This design was run with modified .lib files in place of the original ASAP7 PDK's. Gate delays, capacitances and power were changed (see the excerpt below), so these are not the results of the original ASAP7. The PDK's .lef, .gds and wire RC files are unchanged.

**src/rtl/vga_timing_gen.sv**
```systemverilog
// VGA raster timing: pixel-rate divider, x/y counters, registered syncs, video_on and line/frame strobes.
// All outputs change one clk after the divider reaches its last count; free-running, no backpressure.
module vga_timing_gen #(
   parameter int unsigned CLK_DIV   = 4,
   parameter int unsigned H_DISPLAY = 640,
   parameter int unsigned H_FRONT   = 16,
   parameter int unsigned H_SYNC    = 96,
   parameter int unsigned H_BACK    = 48,
   parameter int unsigned V_DISPLAY = 480,
   parameter int unsigned V_FRONT   = 10,
   parameter int unsigned V_SYNC    = 2,
   parameter int unsigned V_BACK    = 33,
   parameter logic        SYNC_POL  = 1'b0
) (
   input  logic       clk,
   input  logic       rst_n,
   output logic       pixel_tick,
   output logic [9:0] x,
   output logic [9:0] y,
   output logic       video_on,
   output logic       hsync,
   output logic       vsync,
   output logic       line_start,
   output logic       frame_start
);

   // CLK_DIV=1 still needs a one-bit divider register that simply stays at zero.
   localparam int unsigned      DIV_W    = (CLK_DIV > 1) ? $clog2(CLK_DIV) : 1;
   localparam logic [DIV_W-1:0] DIV_LAST = DIV_W'(CLK_DIV - 1);

   localparam logic [9:0] H_VIS  = 10'(H_DISPLAY);
   localparam logic [9:0] HS_BEG = 10'(H_DISPLAY + H_FRONT);
   localparam logic [9:0] HS_END = 10'(H_DISPLAY + H_FRONT + H_SYNC);
   localparam logic [9:0] H_LAST = 10'(H_DISPLAY + H_FRONT + H_SYNC + H_BACK - 1);
   localparam logic [9:0] V_VIS  = 10'(V_DISPLAY);
   localparam logic [9:0] VS_BEG = 10'(V_DISPLAY + V_FRONT);
   localparam logic [9:0] VS_END = 10'(V_DISPLAY + V_FRONT + V_SYNC);
   localparam logic [9:0] V_LAST = 10'(V_DISPLAY + V_FRONT + V_SYNC + V_BACK - 1);

   logic [DIV_W-1:0] div_q, div_d;
   logic [9:0]       x_q, x_d, y_q, y_d;
   logic             pixel_tick_q, pixel_tick_d;
   logic             video_on_q, video_on_d;
   logic             hsync_q, hsync_d, vsync_q, vsync_d;
   logic             line_start_q, line_start_d, frame_start_q, frame_start_d;
   logic             tick, x_wrap, y_wrap;

   always_comb begin
      tick          = (div_q == DIV_LAST);
      x_wrap        = (x_q == H_LAST);
      y_wrap        = (y_q == V_LAST);
      div_d         = tick ? '0 : div_q + DIV_W'(1);
      x_d           = x_q;
      y_d           = y_q;
      video_on_d    = video_on_q;
      hsync_d       = hsync_q;
      vsync_d       = vsync_q;
      pixel_tick_d  = tick;
      line_start_d  = tick & x_wrap;
      frame_start_d = tick & x_wrap & y_wrap;
      if (tick) begin
         x_d = x_wrap ? 10'd0 : x_q + 10'd1;
         if (x_wrap) begin
            y_d = y_wrap ? 10'd0 : y_q + 10'd1;
         end
         // Decode from the next counter values so syncs/video_on align with x/y.
         video_on_d = (x_d < H_VIS) && (y_d < V_VIS);
         hsync_d    = ((x_d >= HS_BEG) && (x_d < HS_END)) ? SYNC_POL : ~SYNC_POL;
         vsync_d    = ((y_d >= VS_BEG) && (y_d < VS_END)) ? SYNC_POL : ~SYNC_POL;
      end
   end

   always_ff @(posedge clk or negedge rst_n) begin
      if (!rst_n) begin
         div_q         <= '0;
         x_q           <= 10'd0;
         y_q           <= 10'd0;
         pixel_tick_q  <= 1'b0;
         video_on_q    <= 1'b1;
         hsync_q       <= ~SYNC_POL;
         vsync_q       <= ~SYNC_POL;
         line_start_q  <= 1'b0;
         frame_start_q <= 1'b0;
      end else begin
         div_q         <= div_d;
         x_q           <= x_d;
         y_q           <= y_d;
         pixel_tick_q  <= pixel_tick_d;
         video_on_q    <= video_on_d;
         hsync_q       <= hsync_d;
         vsync_q       <= vsync_d;
         line_start_q  <= line_start_d;
         frame_start_q <= frame_start_d;
      end
   end

   assign pixel_tick  = pixel_tick_q;
   assign x           = x_q;
   assign y           = y_q;
   assign video_on    = video_on_q;
   assign hsync       = hsync_q;
   assign vsync       = vsync_q;
   assign line_start  = line_start_q;
   assign frame_start = frame_start_q;

endmodule

```
**config.mk**
```make
export PLATFORM = asap7
export DESIGN_NAME = vga_timing_gen
export DESIGN_NICKNAME = d
export VERILOG_FILES = /design/src/rtl/vga_timing_gen.sv
export SDC_FILE = /design/constraint.sdc
export NUM_CORES = 1
export LEC_CHECK = 0
export BUFFER_PORTS_ARGS = -buffer_cell BUFx4_ASAP7_75t_R
export CAP_MARGIN = 20
export CORE_UTILIZATION = 34
export CORNER = TC
export DETAILED_ROUTE_END_ITERATION = 12
export MAX_ROUTING_LAYER = M5
export PLACE_DENSITY = 0.53
export SLEW_MARGIN = 20
export SYNTH_ARGS = -nofsm -noshare
export SYNTH_HDL_FRONTEND = slang
export SYNTH_SLANG_ARGS = --single-unit
export TC_NLDM_LIB_FILES = /design/modified/asap7sc7p5t_AO_RVT_TT_nldm_211120.lib /design/modified/asap7sc7p5t_INVBUF_RVT_TT_nldm_220122.lib /design/modified/asap7sc7p5t_OA_RVT_TT_nldm_211120.lib /design/modified/asap7sc7p5t_SIMPLE_RVT_TT_nldm_211120.lib /design/modified/asap7sc7p5t_SEQ_RVT_TT_nldm_220123.lib
```
**constraint.sdc**
```tcl
# times in ps, capacitances in fF
create_clock -name clk -period 420 [get_ports clk]
set_input_delay 42 -clock clk [delete_from_list [all_inputs] [get_ports clk]]
set_output_delay 42 -clock clk [all_outputs]
set_load 2 [all_outputs]
```
**asap7_excerpts/config.mk**
```make
# From asap7/config.mk (excerpt)
# The design's config.mk overrides what is set with ?=.
export DONT_USE_CELLS          = *x1p*_ASAP7* *xp*_ASAP7*
export DONT_USE_CELLS          += SDF* ICG*
export IO_PLACER_H             ?= M4
export IO_PLACER_V             ?= M5
export MIN_ROUTING_LAYER       ?= M2
export MIN_CLK_ROUTING_LAYER   ?= M4
export MAX_ROUTING_LAYER       ?= M7
```
**asap7_excerpts/tech.lef**
```lef
# From asap7/lef/asap7_tech_1x_201209.lef (excerpt)
LAYER M2
  TYPE ROUTING ;
  DIRECTION HORIZONTAL ;
  WIDTH 0.018 ;
  PITCH 0.045 0.036 ;
END M2
LAYER M3
  TYPE ROUTING ;
  DIRECTION VERTICAL ;
  PITCH 0.036 ;
  WIDTH 0.018 ;
END M3
LAYER M4
  TYPE ROUTING ;
  DIRECTION HORIZONTAL ;
  PITCH 0.048 ;
  WIDTH 0.024 ;
END M4
LAYER M5
  TYPE ROUTING ;
  DIRECTION VERTICAL ;
  PITCH 0.048 ;
  WIDTH 0.024 ;
END M5
LAYER M6
  TYPE ROUTING ;
  DIRECTION HORIZONTAL ;
  PITCH 0.064 ;
  WIDTH 0.032 ;
END M6
LAYER M7
  TYPE ROUTING ;
  DIRECTION VERTICAL ;
  PITCH 0.064 ;
  WIDTH 0.032 ;
  TYPE ROUTING ;
  DIRECTION VERTICAL ;
END M7
# From asap7/lef/asap7sc7p5t_28_R_1x_220121a.lef (excerpt)
SITE asap7sc7p5t
  CLASS CORE ;
  SIZE 0.054 BY 0.270 ;
END asap7sc7p5t
```
**asap7_excerpts/setRC.tcl**
```tcl
# From asap7/setRC.tcl (excerpt)
# kohm/um and fF/um, for estimates until the routed wires are extracted.
set_layer_rc -layer M2 -resistance 4.62311E-02 -capacitance 1.84542E-01
set_layer_rc -layer M3 -resistance 3.63251E-02 -capacitance 1.53955E-01
set_layer_rc -layer M4 -resistance 2.03083E-02 -capacitance 1.89434E-01
set_layer_rc -layer M5 -resistance 1.93005E-02 -capacitance 1.71593E-01
set_layer_rc -layer M6 -resistance 1.18619E-02 -capacitance 1.76146E-01
set_layer_rc -layer M7 -resistance 1.25311E-02 -capacitance 1.47030E-01
set_wire_rc -signal -resistance 3.23151E-02 -capacitance 1.73323E-01
set_wire_rc -clock -resistance 5.13971E-02 -capacitance 1.44549E-01
```
**asap7_excerpts/modified/cells.lib**
```liberty
/* modified .lib: these are not the original PDK's values */
/* Excerpt of the modified library that the flow read. Cells: for some kinds of gate, the type with
   the most instances after synthesis (run 1). It also covers part of the worst setup path after
   layout (run 1). Delay tables are given for some arcs of that path, cut to the rows and columns
   near its slews and loads. Of an arc's conditions, only those that set its delay on the path are
   kept. Further tables are examples, with their first few index points only. Units and nominal
   conditions, the same in each file, are given once. Everything else is left out. */
/* /design/modified/asap7sc7p5t_AO_RVT_TT_nldm_211120.lib (modified) */
library (asap7sc7p5t_AO_RVT_TT_nldm_211120) {
  delay_model : table_lookup;
  capacitive_load_unit (1,ff);
  leakage_power_unit : "1pW";
  time_unit : "1ps";
  voltage_unit : "1V";
  nom_voltage : 0.7;
  lu_table_template (delay_template_7x7_x1) {
    variable_1 : input_net_transition;
    variable_2 : total_output_net_capacitance;
  }
  cell (AO21x1_ASAP7_75t_R) {
    area : 0.08748;
    leakage_power () {
      value : 122.546;
    }
    pin (Y) {
      direction : output;
      function : "(A1 * A2) + (B)";
      timing () {
        related_pin : "A1";
        timing_sense : positive_unate;
        timing_type : combinational;
        cell_rise (delay_template_7x7_x1) {
          index_1 ("5, 10");
          index_2 ("0.72, 1.44");
          values ( \
            "12.7897, 15.2999", \
            "13.6395, 16.1486" \
          );
        }
      }
    }
    pin (A1) {
      direction : input;
      capacitance : 0.561585;
    }
    pin (A2) {
      direction : input;
      capacitance : 0.57572;
    }
    pin (B) {
      direction : input;
      capacitance : 0.576444;
    }
  }
}
/* /design/modified/asap7sc7p5t_INVBUF_RVT_TT_nldm_220122.lib (modified) */
library (asap7sc7p5t_INVBUF_RVT_TT_nldm_211120) {
  lu_table_template (delay_template_7x7_x1) {
    variable_1 : input_net_transition;
    variable_2 : total_output_net_capacitance;
  }
  power_lut_template (power_template_7x7_x1) {
    variable_1 : input_transition_time;
    variable_2 : total_output_net_capacitance;
  }
  cell (BUFx2_ASAP7_75t_R) {
    area : 0.0729;
    leakage_power () {
      value : 111.869;
    }
    pin (Y) {
      direction : output;
      function : "A";
      timing () {
        related_pin : "A";
        timing_sense : positive_unate;
        timing_type : combinational;
        cell_rise (delay_template_7x7_x1) {
          index_1 ("5, 10");
          index_2 ("1.44, 2.88, 5.76");
          values ( \
            "14.911, 17.8304, 23.0911", \
            "16.4762, 19.3343, 24.6914" \
          );
        }
      }
    }
    pin (A) {
      direction : input;
      capacitance : 0.432766;
    }
  }
  cell (INVx1_ASAP7_75t_R) {
    area : 0.04374;
    leakage_power () {
      value : 27.6258;
    }
    pin (Y) {
      direction : output;
      function : "!A";
      timing () {
        related_pin : "A";
        timing_sense : negative_unate;
        timing_type : combinational;
        cell_rise (delay_template_7x7_x1) {
          index_1 ("5, 10");
          index_2 ("0.72, 1.44");
          values ( \
            "7.11436, 10.1365", \
            "8.96034, 11.9644" \
          );
        }
      }
      internal_power () {
        related_pin : "A";
        rise_power (power_template_7x7_x1) {
          index_1 ("5, 10");
          index_2 ("0.72, 1.44, 2.88");
          values ( \
            "0.102124, 0.104796, 0.106601", \
            "0.0976391, 0.10016, 0.100932" \
          );
        }
      }
    }
    pin (A) {
      direction : input;
      capacitance : 0.52074;
    }
  }
}
/* /design/modified/asap7sc7p5t_OA_RVT_TT_nldm_211120.lib (modified) */
library (asap7sc7p5t_OA_RVT_TT_nldm_211120) {
  lu_table_template (delay_template_7x7_x1) {
    variable_1 : input_net_transition;
    variable_2 : total_output_net_capacitance;
  }
  cell (OAI21x1_ASAP7_75t_R) {
    area : 0.11664;
    leakage_power () {
      value : 123.275;
    }
    pin (Y) {
      direction : output;
      function : "(!A1 * !A2) + (!B)";
      timing () {
        related_pin : "A1";
        timing_sense : negative_unate;
        timing_type : combinational;
        cell_rise (delay_template_7x7_x1) {
          index_1 ("5, 10, 20");
          index_2 ("0.72, 1.44");
          values ( \
            "10.0217, 12.786", \
            "11.4931, 14.2852", \
            "14.5453, 17.4823" \
          );
        }
      }
    }
    pin (A1) {
      direction : input;
      capacitance : 1.25701;
    }
    pin (A2) {
      direction : input;
      capacitance : 1.07632;
    }
    pin (B) {
      direction : input;
      capacitance : 1.41328;
    }
  }
}
/* /design/modified/asap7sc7p5t_SIMPLE_RVT_TT_nldm_211120.lib (modified) */
library (asap7sc7p5t_SIMPLE_RVT_TT_nldm_211120) {
  lu_table_template (delay_template_7x7_x1) {
    variable_1 : input_net_transition;
    variable_2 : total_output_net_capacitance;
  }
  power_lut_template (power_template_7x7_x1) {
    variable_1 : input_transition_time;
    variable_2 : total_output_net_capacitance;
  }
  cell (AND2x2_ASAP7_75t_R) {
    area : 0.08748;
    leakage_power () {
      value : 95.863;
    }
    pin (Y) {
      direction : output;
      function : "(A * B)";
      timing () {
        related_pin : "A";
        timing_sense : positive_unate;
        timing_type : combinational;
        cell_rise (delay_template_7x7_x1) {
          index_1 ("5, 10, 20");
          index_2 ("1.44, 2.88");
          values ( \
            "20.6027, 24.4018", \
            "21.8869, 25.6746", \
            "24.3346, 28.1157" \
          );
        }
      }
    }
    pin (A) {
      direction : input;
      capacitance : 0.478493;
    }
    pin (B) {
      direction : input;
      capacitance : 0.521059;
    }
  }
  cell (NAND2x1_ASAP7_75t_R) {
    area : 0.08748;
    leakage_power () {
      value : 50.1795;
    }
    pin (Y) {
      direction : output;
      function : "(!A) + (!B)";
      timing () {
        related_pin : "B";
        timing_sense : negative_unate;
        timing_type : combinational;
        cell_fall (delay_template_7x7_x1) {
          index_1 ("20, 40, 80, 160");
          index_2 ("2.88, 5.76, 11.52");
          values ( \
            "14.374, 21.0483, 34.3265", \
            "18.7654, 26.5313, 39.9614", \
            "24.3165, 34.8714, 50.8746", \
            "31.1568, 45.6095, 66.7919" \
          );
        }
      }
    }
    pin (A) {
      direction : input;
      capacitance : 1.11891;
    }
    pin (B) {
      direction : input;
      capacitance : 1.11907;
    }
  }
  cell (NOR2x1_ASAP7_75t_R) {
    area : 0.08748;
    leakage_power () {
      value : 46.7758;
    }
    pin (Y) {
      direction : output;
      function : "(!A * !B)";
      timing () {
        related_pin : "B";
        timing_sense : negative_unate;
        timing_type : combinational;
        cell_rise (delay_template_7x7_x1) {
          index_1 ("20, 40, 80");
          index_2 ("5.76, 11.52");
          values ( \
            "27.6332, 46.4265", \
            "33.1357, 51.9774", \
            "43.5698, 63.4554" \
          );
        }
      }
    }
    pin (A) {
      direction : input;
      capacitance : 0.771047;
    }
    pin (B) {
      direction : input;
      capacitance : 0.783229;
    }
  }
  cell (OR3x1_ASAP7_75t_R) {
    area : 0.08748;
    leakage_power () {
      value : 76.0656;
    }
    pin (Y) {
      direction : output;
      function : "(A) + (B) + (C)";
      timing () {
        related_pin : "A";
        timing_sense : positive_unate;
        timing_type : combinational;
        cell_fall (delay_template_7x7_x1) {
          index_1 ("20, 40, 80");
          index_2 ("1.44, 2.88, 5.76");
          values ( \
            "43.8806, 51.6868, 65.2949", \
            "51.211, 59.1015, 72.6729", \
            "62.1081, 70.2218, 84.3003" \
          );
        }
      }
    }
    pin (A) {
      direction : input;
      capacitance : 0.692066;
    }
    pin (B) {
      direction : input;
      capacitance : 0.647083;
    }
    pin (C) {
      direction : input;
      capacitance : 0.647417;
    }
  }
  cell (OR4x1_ASAP7_75t_R) {
    area : 0.10206;
    pin (Y) {
      direction : output;
      function : "(A) + (B) + (C) + (D)";
      timing () {
        related_pin : "C";
        timing_sense : positive_unate;
        timing_type : combinational;
        cell_fall (delay_template_7x7_x1) {
          index_1 ("20, 40");
          index_2 ("1.44, 2.88, 5.76");
          values ( \
            "56.9311, 65.6284, 80.2081", \
            "62.0067, 70.69, 85.2405" \
          );
        }
      }
    }
    pin (A) {
      direction : input;
      capacitance : 0.697525;
    }
    pin (B) {
      direction : input;
      capacitance : 0.64567;
    }
    pin (C) {
      direction : input;
      capacitance : 0.640899;
    }
    pin (D) {
      direction : input;
      capacitance : 0.663661;
    }
  }
  cell (TIEHIx1_ASAP7_75t_R) {
    area : 0.04374;
    leakage_power () {
      value : 0.482258;
    }
    pin (H) {
      direction : output;
      function : "1";
    }
  }
  cell (XNOR2x2_ASAP7_75t_R) {
    area : 0.16038;
    leakage_power () {
      value : 172.672;
    }
    pin (Y) {
      direction : output;
      function : "(A * B) + (!A * !B)";
      timing () {
        related_pin : "B";
        timing_sense : negative_unate;
        timing_type : combinational;
        when : "!A";
        cell_rise (delay_template_7x7_x1) {
          index_1 ("10, 20, 40");
          index_2 ("1.44, 2.88, 5.76");
          values ( \
            "33.9006, 37.6403, 44.4893", \
            "37.3033, 41.0712, 47.9218", \
            "42.9427, 46.7072, 53.5549" \
          );
        }
      }
      internal_power () {
        related_pin : "B";
        when : "!A";
        rise_power (power_template_7x7_x1) {
          index_1 ("5, 10, 20");
          index_2 ("1.44, 2.88");
          values ( \
            "0.523969, 0.532356", \
            "0.519733, 0.527772", \
            "0.513495, 0.521534" \
          );
        }
      }
    }
    pin (A) {
      direction : input;
      capacitance : 0.943475;
    }
    pin (B) {
      direction : input;
      capacitance : 0.912138;
    }
  }
}
/* /design/modified/asap7sc7p5t_SEQ_RVT_TT_nldm_220123.lib (modified) */
library (asap7sc7p5t_SEQ_RVT_TT_nldm_220123) {
  lu_table_template (delay_template_7x7) {
    variable_1 : input_net_transition;
    variable_2 : total_output_net_capacitance;
  }
  power_lut_template (passive_power_template_7x1) {
    variable_1 : input_transition_time;
  }
  cell (DFFASRHQNx1_ASAP7_75t_R) {
    area : 0.37908;
    leakage_power () {
      value : 245.272;
    }
    pin (QN) {
      direction : output;
      function : "IQN";
      timing () {
        related_pin : "CLK";
        timing_sense : non_unate;
        timing_type : rising_edge;
        cell_fall (delay_template_7x7) {
          index_1 ("40, 80");
          index_2 ("2.88, 5.76");
          values ( \
            "80.3131, 94.1517", \
            "88.7805, 102.623" \
          );
        }
      }
    }
    pin (CLK) {
      direction : input;
      capacitance : 0.523076;
      internal_power () {
        when : "(!D * !RESETN * !SETN * !QN)";
        rise_power (passive_power_template_7x1) {
          index_1 ("5, 10, 20");
          values ( \
            "0.339108, 0.335417, 0.32922" \
          );
        }
      }
    }
    pin (D) {
      direction : input;
      capacitance : 0.634697;
    }
    pin (RESETN) {
      direction : input;
      capacitance : 0.835963;
    }
    pin (SETN) {
      direction : input;
      capacitance : 1.21978;
    }
    ff (IQN,IQNN) {
      clear : "!SETN";
      clocked_on : "CLK";
      next_state : "!D";
      preset : "!RESETN";
    }
  }
}
```
# results with the modified .lib
Cells and area after synthesis (run 1), for the excerpt's cell types
{ "synth_cell_usage": {"columns": ["lib_cell", "n", "total_area_um2"], "rows": [
  ["DFFASRHQNx1", 28, 10.614],
  ["INVx1", 28, 1.225],
  ["OR3x1", 12, 1.050],
  ["XNOR2x2", 11, 1.764],
  ["OR4x1", 11, 1.123],
  ["OAI21x1", 8, 0.933],
  ["BUFx2", 8, 0.583],
  ["AO21x1", 7, 0.612],
  ["AND2x2", 6, 0.525],
  ["NOR2x1", 5, 0.437],
  ["NAND2x1", 2, 0.175],
  ["TIEHIx1", 1, 0.044],
  ["types not in the excerpt (19)", 45, 5.540],
  ["total", 172, 24.626]
]} }

Worst setup path after layout (run 1), arc by arc
Extracted parasitics: loads include the wires, and delays are computed at the effective capacitance, not at the whole load.
{ "layout_path_start": {"path_kind": "flip-flop to flip-flop", "launch_clk_at_ps": 47.3} }
{ "layout_arcs": {"columns": ["lib_cell", "arc", "edges", "input_wire_delay_ps", "input_transition_ps", "load_cap_fF", "arc_delay_ps"], "rows": [
  ["DFFASRHQNx1", "CLK to QN", "rise to fall", 0.0, 47.8, 4.92, 91.5],
  ["OR3x1", "A to Y", "fall to fall", 0.6, 55.7, 4.16, 69.4],
  ["NOR2x1", "B to Y", "fall to rise", 0.3, 48.5, 6.66, 38.0],
  ["NAND2x1", "B to Y", "rise to fall", 0.8, 57.5, 4.47, 26.0],
  ["OR4x1", "C to Y", "fall to fall", 0.4, 34.4, 2.23, 65.3],
  ["XNOR2x2", "B to Y", "fall to rise", 0.1, 34.0, 0.67, 39.2]
]} }
{ "layout_capture": {"t_arrival_ps": 378.8, "required_time_ps": 452.4, "path_slack_ps": 73.5} }

# results with the modified .lib
==> run metrics, run 1 <==
outcome=finished, final reports clean; Startpoint Class=flip-flop; Final HPWL DP=around 370 um; Resized Gates After CTS=0; reg-to-reg endpoint=y[6]; Global Route Usage Sum=7.08%; final setup fails=0; total global routing overflow=0; ANT nets after route=0; Starting Density=34.7%; DRC violations left=0; Avg Cell Area, Syn=0.143 sq um; Critical Path Start=x[0]; Buffers on Ports=27; total CTS buffers=3; worst slew pin tran=89.7 ps; hold_buf cts=1; drt total wl=around 480 um; diodes inserted=0; Reg2Reg Setup Slack=around 74 ps; Post-Layout Cell Count=between 200 and 300; skew final=5.28 ps; Slew Limit Fails=0; Leakage Power=slightly above 20 nW; Area Overhead vs Synth=21.5%; Final TNS setup=0 ps; sequential share of the synthesized area=43.1%; Min-Delay Path Class=input port to asynchronous set/reset pin; CTS H-tree lvls=1; Slew HR=72.0%; DIE WIDTH=between 10 and 15 um; reg-to-reg critical path startpoint=x[0]; Clock Root Buffer=BUFx2; endpoint class of the critical path=flip-flop; Yosys reg bits=28; Placed Instances=280; share of final-layout standard cells stronger than drive strength 1=32.7%; synth unique cells=31; synth warn=1; global-route track usage on M4=1.36%; final hold vios=0; GR Layer Usage M2=12.7%; crit path time final=346 ps; async set or reset register ratio after synthesis=100%; WL/cell=1.67 um; FMAX=2890 MHz; vias in the first global route=1591; largest net degree at the start of global routing=29; top_reg_cell synth=DFFASRHQNx1; clock buffer depth=2; FILL cells=385; Clk pin slew, worst setup/hold paths=48 ps; via count=1729; RSZ-0062 raised after global routing=no; vias per cell=6.07; First DRT Iteration DRCs=43; CP required=452 ps; Syn Inst Count=172; GP Congestion=0.557; Max-cap violations=0; Power Density=roughly 3400 nW/um^2; GR Layer Usage M3=10.7%; # nets final=roughly 230; Clk Latency, worst-skew pair=48 ps; CTS tree=done; busiest grt layer=M2; WP data arrival=379 ps; Pwr Total=0.000101 W; setup bufs post-CTS=0; final core utilization=42.2%; highest net fanout along the worst path=10; first-pass GRT wire length=772 um; Core ar.=71.0 sq um; R2R depth=5; FP Rows=31; period utilisation layout=between 80% and 90%; clock sink total=28; Die Y=around 11 um; TritonRoute pass-1 iters=3; Worst setup endpoint=y[6]; cell area after synthesis=24.6 sq um; maximum VDD drop=0.00120 V; Top Ports=28; critical path class=flip-flop to flip-flop; Die Area=110 sq um
metrics by stage:
| stage | hold WS [ps] | instance area (sq um) | setup slack (ps) |
|---|---|---|---|
| 6_report | 6.41 | 29.9 | 73.5 |
| 5_1_grt | 3.96 | 29.9 | 65.5 |
| 4_1_cts | 5.98 | 29.9 | 75.8 |
| 3_5_place_dp | 54.6 | 29.6 | 85.1 |
| 3_3_place_gp | 54.1 | 29.6 | 86.4 |
| 2_1_floorplan | 14.5 | 25.8 | 96.2 |
layout by cell type (no fill, tap or decap), drive strengths merged, types with 6 or more instances in the layout:
cell and instances:
OR4 11, TIEHI 28, DFFASRHQN 28, BUF 37, OR3 12, OR2 6, OAI21 8, INV 30
XNOR2 12, AND2 6, AO21 7
kinds of logic (layout without fill, tap and decap cells):
kind of cell    after synthesis  in the layout  share of synthesized area [%]
xor+xnor                     13             13                           8.53
flops                        28             28                           43.1
compound gates               31             31                           15.7
simple gates                 56             56                           21.8
buf+inv                      43             67                           10.7
other cells                   1             28                          0.178
cell type report:
type	count	area [sq um]	share of cell area, %
Clock buffer	3	0.219	0.731
Clock inverter	1	0.0875	0.292
Inverter	29	1.28	4.29
Multi-Input combinational cell	100	11.3	37.9
Sequential cell	28	10.6	35.5
Tap cell	62	1.81	6.04
Tie cell	28	1.22	4.09
Timing Repair Buffer	34	3.35	11.2
sequential cells by signal, summed over array words and instances (netlist names):
name / count
div_q: 2
frame_start: 1
hsync: 1
line_start: 1
pixel_tick: 1
video_on: 1
vsync: 1
x: 10
y: 10
synthesized netlist by cell type, types with 5 or more instances:
cell type,number,share of area [%]
OR4x1,11,4.6
NOR2x1,5,1.8
DFFASRHQNx1,28,43
OR2x2,6,2.1
OAI21x1,8,3.8
OR3x1,12,4.3
INVx1,28,5.0
AND2x2,6,2.1
BUFx2,8,2.4
XNOR2x2,11,7.2
AO21x1,7,2.5
routing by layer:
| metal | part of all wire (%) | wire length, um |
|---|---|---|
| M2 | 42 | 200 |
| M6 | 0 | 0 |
| M5 | 2.5 | 12 |
| M3 | 48 | 228 |
| M4 | 6.9 | 33 |
| M7 | 0 | 0 |
worst min path at each step:
| stage | startpoint | end | slack [ps] | cells past startpoint |
|---|---|---|---|---|
| after CTS | rst_n | x[3] | 6 | 2 |
| after floorplan | rst_n | hsync | 15 | 0 |
| final | rst_n | y[7] | 6 | 2 |
| after global placement | rst_n | y[7] | 54 | 1 |
| after global routing | rst_n | y[7] | 4 | 2 |
| after detailed placement | rst_n | y[7] | 55 | 1 |
power breakdown:
| group | switching, W | total (W) | leakage [nW] | internal [W] |
|---|---|---|---|---|
| Clock | 0.0000270 | 0.0000371 | 0.223 | 0.0000101 |
| Combinational | 0.00000374 | 0.00000418 | 16.7 | 0.000000428 |
| Sequential | 0 | 0.0000601 | 3.70 | 0.0000601 |
| Total | 0.0000307 | 0.000101 | 20.6 | 0.0000707 |
worst max-delay path, stage by stage, from the launching register on:
cell         delay, ps
DFFASRHQNx1         91
OR3x1               69
NOR2x1              38
NAND2x1             26
OR4x1               65
XNOR2x2             39
(Power assumes the default switching activity.)
==> run 2, diff against run 1 <==
- ABC_AREA: default -> 1
- PLACE_DENSITY: 0.53 -> 0.54
- clock period: 420 -> 281 ps (I/O delays scaled with it)
# results with the modified .lib
==> run metrics, run 2 <==
outcome=finished, final reports clean; Avg Cell Area, Syn=0.136 sq um; ANT nets after route=0; synth warn=1; Critical Path, Cell by Cell=INVx4 > NOR2x2 > NAND3x2 > NOR2x2 > AND3x1 > XOR2x1 > AOI21x1; maximum VDD drop=0.00156 V; Global Route Usage Sum=6.81%; setup bufs post-CTS=0; most common cell after layout, fill and taps aside=NOR2x1; highest net fanout along the worst path=10; Power Density=between 4000 and 5000 nW/um^2; TritonRoute pass-1 iters=3; hold_buf cts=4; total CTS buffers=3; final core utilization=41.5%; CTS tree=done; largest net degree at the start of global routing=26; share of final-layout standard cells stronger than drive strength 1=30.2%; CP max stage delay=just over 90 ps; critical path class=flip-flop to flip-flop; cell area after synthesis=around 31 sq um; clock buffer depth=2; synth unique cells=33; clock sink total=28; DIE WIDTH=11.6 um; period utilisation layout=90.8%; reg-to-reg endpoint=y[8]; First DRT Iteration DRCs=23; Die Area=134 sq um; Synth top area share=34.0%; FILL cells=517; vias per cell=5.34; drt total wl=546 um; # nets final=292; reg-to-reg critical path startpoint=x[5]; Startpoint Class=flip-flop; Syn Inst Count=approximately 230; Reg2Reg Setup Slack=26 ps; Slew HR=64.8%; Critical Path Slowest Stage Cell=DFFASRHQNx1; total global routing overflow=0; Post-synth top cells=38 x NOR2x1, 28 x DFFASRHQNx1, 28 x NAND2x1; Die Y=between 10 and 15 um; CP bufs+invs=1; vias in the first global route=about 1800; Min-Delay Path Class=input port to asynchronous set/reset pin; Clk pin slew, worst setup/hold paths=47 ps; GP Congestion=0.549; Slew Limit Fails=0; Top Ports=28; FMAX=3920 MHz; sequential share of the synthesized area=34.0%; Area Overhead vs Synth=19.5%; Yosys reg bits=28; Final TNS setup=0 ps; DRC violations left=0; endpoint class of the critical path=flip-flop; FP Rows=35; most used cell, CP=NOR2x2; CTS H-tree lvls=1; top_reg_cell synth=DFFASRHQNx1; async set or reset register ratio after synthesis=100%; Max-cap violations=0; diodes inserted=0; WP data arrival=286 ps; RSZ-0062 raised after global routing=no; Clock Root Buffer=BUFx2; Resized Gates After CTS=0; crit path time final=roughly 260 ps; most frequent cells in the layout=38 x NOR2x1, 28 x NAND2x1, 28 x DFFASRHQNx1, 28 x TIEHIx1; worst slew pin tran=113 ps; via count=1912; final hold vios=0; top cells by area, synth=DFFASRHQNx1 34%, NOR2x1 11%, NAND2x1 7.9%; WL/cell=about 1.5 um; skew final=5.44 ps; CP top delay family=flip-flops; sequential standard cell area=10.6 sq um; final setup fails=0; post-synth top area cell=DFFASRHQNx1; Starting Density=around a third; Core ar.=89.8 sq um; Critical Path Start=x[5]; multi-input logic area=about 17 sq um; Leakage Power=approximately 24 nW; Buffers on Ports=27; Clk Latency, worst-skew pair=roughly 47 ps; CP required=312 ps; R2R depth=7; first-pass GRT wire length=898 um; Pwr Total=~0.00015 W; Final HPWL DP=429 um; count leader, synth=NOR2x1
run 2: changes by cell type after synthesis, sizes merged, moves of 5 or more:
cell / previous run / this run
OAI21: 8 / 1
INV: 29 / 40
OR4: 11 / 0
XNOR2: 12 / 0
OR3: 12 / 0
OR2: 6 / 0
NOR2: 5 / 48
AOI21: 3 / 15
AND3: 3 / 8
NAND2: 3 / 31
NOR3: 0 / 9
XOR2: 1 / 11
run 2: area by class of cell:
cell class	instances	area share, %
repair buffers	39	10.1
flip-flops and latches	28	28.5
clock buffers	3	0.587
multi-input cells	150	46.2
inverters	40	5.95
well taps	70	5.48
tie cells	28	3.29
run 2: worst max path at each step:
stage            to  slack (ps)  depth (start not counted)
6_report       y[8]          26                          7
5_1_grt        y[8]          16                          7
4_1_cts        y[8]          26                          7
3_5_place_dp   y[8]          30                          7
3_3_place_gp   y[7]          35                          7
2_1_floorplan  x[8]          41                          9
run 2: per-stage QoR:
step | cells | cell area (sq um) | worst slack, ps | hold slack [ps]
after global routing | 358 | 37.3 | 16.1 | 2.21
after floorplan | 256 | 32.4 | 40.6 | 0.633
after detailed placement | 351 | 36.8 | 30.5 | 40.8
final | 358 | 37.3 | 25.9 | 2.92
after global placement | 351 | 36.8 | 35.1 | 40.8
after CTS | 358 | 37.3 | 26.0 | 1.71
run 2: tightest hold or removal path, delay by kind of cell:
family / cells / cell delay [ps]
buf+inv: 4 / 59
run 2: cell families (layout without fill, tap and decap cells):
group                  after synthesis  in the layout  share of synthesized area, %
AND/OR/NAND/NOR                    106            106                          36.7
buffers and inverters               50             82                          10.7
AO/OA/AOI/OAI                       33             33                          12.7
flip-flops                          28             28                          34.0
XOR/XNOR                            11             11                          5.80
other                                1             28                         0.140
run 2: per-layer routing:
metal,GRT usage (%),wire length [um]
M2,13.1,256
M3,9.75,248
M4,1.13,23
M5,1.60,17
M6,-,0
M7,-,0
run 2: where the power goes:
group	internal [W]	total, W	leakage (nW)	switching [W]
Clock	0.0000137	0.0000530	0.168	0.0000392
Sequential	0.0000899	0.0000899	3.70	0
Combinational	0.00000127	0.00000710	20.4	0.00000581
Total	0.000105	0.000150	24.3	0.0000451
==> run 3, diff against run 2 <==
- CELL_PAD_IN_SITES_DETAIL_PLACEMENT: default -> 1
- CELL_PAD_IN_SITES_GLOBAL_PLACEMENT: default -> 1
- PLACE_DENSITY: 0.54 -> 0.64
# results with the modified .lib
==> run metrics, run 3 (synthesis gave the netlist of run 2 again) <==
outcome=finished, final reports clean; total CTS buffers=3; Worst setup endpoint=y[7]; P_int=0.000106 W; # nets final=about 290; Die Y=approximately 12 um; Power Density=4070 nW/um^2; DRC violations left=0; clock buffer depth=2; CTS tree=done; Final HPWL DP=around 440 um; FMAX=3890 MHz; first-pass GRT wire length=approximately 940 um; WP data arrival=286 ps; drt total wl=560 um; maximum VDD drop=about 0.0017 V; Leakage Power=roughly 24 nW; Clk pin slew, worst setup/hold paths=47 ps; Clock Root Buffer=BUFx2; Area after DPL=36.7 sq um; dpl ws=around 30 ps; Min-Delay Path Class=input port to asynchronous set/reset pin; Net Sw Frac=30.3%; Slew Limit Fails=0; via count=1960; Final TNS setup=0 ps; worst slew pin tran=117 ps; Placed Instances=350; First DRT Iteration DRCs=38; diodes inserted=0; CTS H-tree lvls=1; period utilisation layout=slightly above 90%; Core ar.=89.8 sq um; setup bufs post-CTS=0; most common cell after layout, fill and taps aside=NOR2x1; DIE WIDTH=11.6 um; final hold vios=0; Critical Path Start=x[2]; Clk Latency, worst-skew pair=47 ps; critical path class=flip-flop to flip-flop; reg-to-reg endpoint=y[7]; most frequent cells in the layout=38 x NOR2x1, 28 x NAND2x1, 28 x DFFASRHQNx1, 28 x TIEHIx1; crit path time final=257 ps; final setup fails=0; GP Congestion=~0.54; Non-Filler Cell Area, Final=37.2 sq um; highest net fanout along the worst path=8; share of final-layout standard cells stronger than drive strength 1=between 30% and 40%; endpoint class of the critical path=flip-flop; Area Overhead vs Synth=19.4%; Post-Layout Cell Count=358; Starting Density=34.7%; ANT nets after route=0; Slew HR=63.5%; Top Ports=28; skew final=4.89 ps; Clk pwr share=a little over a third; vias per cell=about 5.5; R2R depth=7; Sequential Power Share=59.3%; Die Area=134 sq um; vias in the first global route=approximately 1900; Global Route Usage Sum=7.04%; largest net degree at the start of global routing=26; total global routing overflow=0; CP required=310 ps; Startpoint Class=flip-flop; FP Rows=35; TritonRoute pass-1 iters=3; Reg2Reg Setup Slack=about 24 ps; clock sink total=28; Net Switching=0.0000458 W; Pwr Total=0.000151 W; RSZ-0062 raised after global routing=no; fin worst setup slack=about 24 ps; Comb power frac=4.7%; Buffers on Ports=27; reg-to-reg critical path startpoint=x[2]; WL/cell=1.56 um; Max-cap violations=0
-- run 3: timing repair --
item,in CTS,in global routing
hold buffers,4,0
resized for setup,0,0
endpoints found under the hold margin,28,0
setup endpoints to repair,0,0
-- run 3: power by group through the flow --
stage | registers (W) | clock network, W | logic [W]
after floorplan | 0.0000936 | 0 | 0.00000289
after global placement | 0.0000936 | 0 | 0.00000604
after detailed placement | 0.0000936 | 0 | 0.00000606
after CTS | 0.0000899 | 0.0000572 | 0.00000712
after global routing | 0.0000899 | 0.0000596 | 0.00000781
final | 0.0000899 | 0.0000545 | 0.00000711
-- run 3: worst min path at each step --
stage,end,depth (start not counted),slack [ps]
2_1_floorplan,hsync,0,0.6
3_3_place_gp,x[9],1,41
3_5_place_dp,x[9],1,41
4_1_cts,vsync,4,0.3
5_1_grt,hsync,4,1
6_report,vsync,4,3
-- run 3: through the flow --
stage,utilization [%],hold slack (ps)
after floorplan,-,0.633
after global placement,40.8,40.8
after detailed placement,40.8,40.9
after CTS,41.5,0.304
after global routing,41.5,1.26
final,41.5,2.52
-- run 3: critical path, cell delays in order (launching register included) --
cell and delay, ps:
DFFASRHQNx1 89, INVx5 22, NAND2x2 13, NOR2x2 24
AND3x1 36, NAND2x1 16, NOR2x2 12, XOR2x1 23
-- run 3: final cells by class --
type	count	area (sq um)
clock inverters	1	0.0583
well taps	70	2.04
inverters	40	2.22
multi-input cells	150	17.2
tie cells	28	1.22
clock buffers	3	0.219
flip-flops and latches	28	10.6
fillers	592	52.6
repair buffers	38	3.66
-- run 3: metal layers --
layer | track usage, % | vias to the layer above | routed length [um]
M7 | - | - | 0
M6 | - | 0 | 0
M5 | 1.60 | 0 | 17
M4 | 0.862 | 17 | 19
M3 | 10.1 | 58 | 260
M2 | 13.8 | 1101 | 263
M1 | - | 784 | -
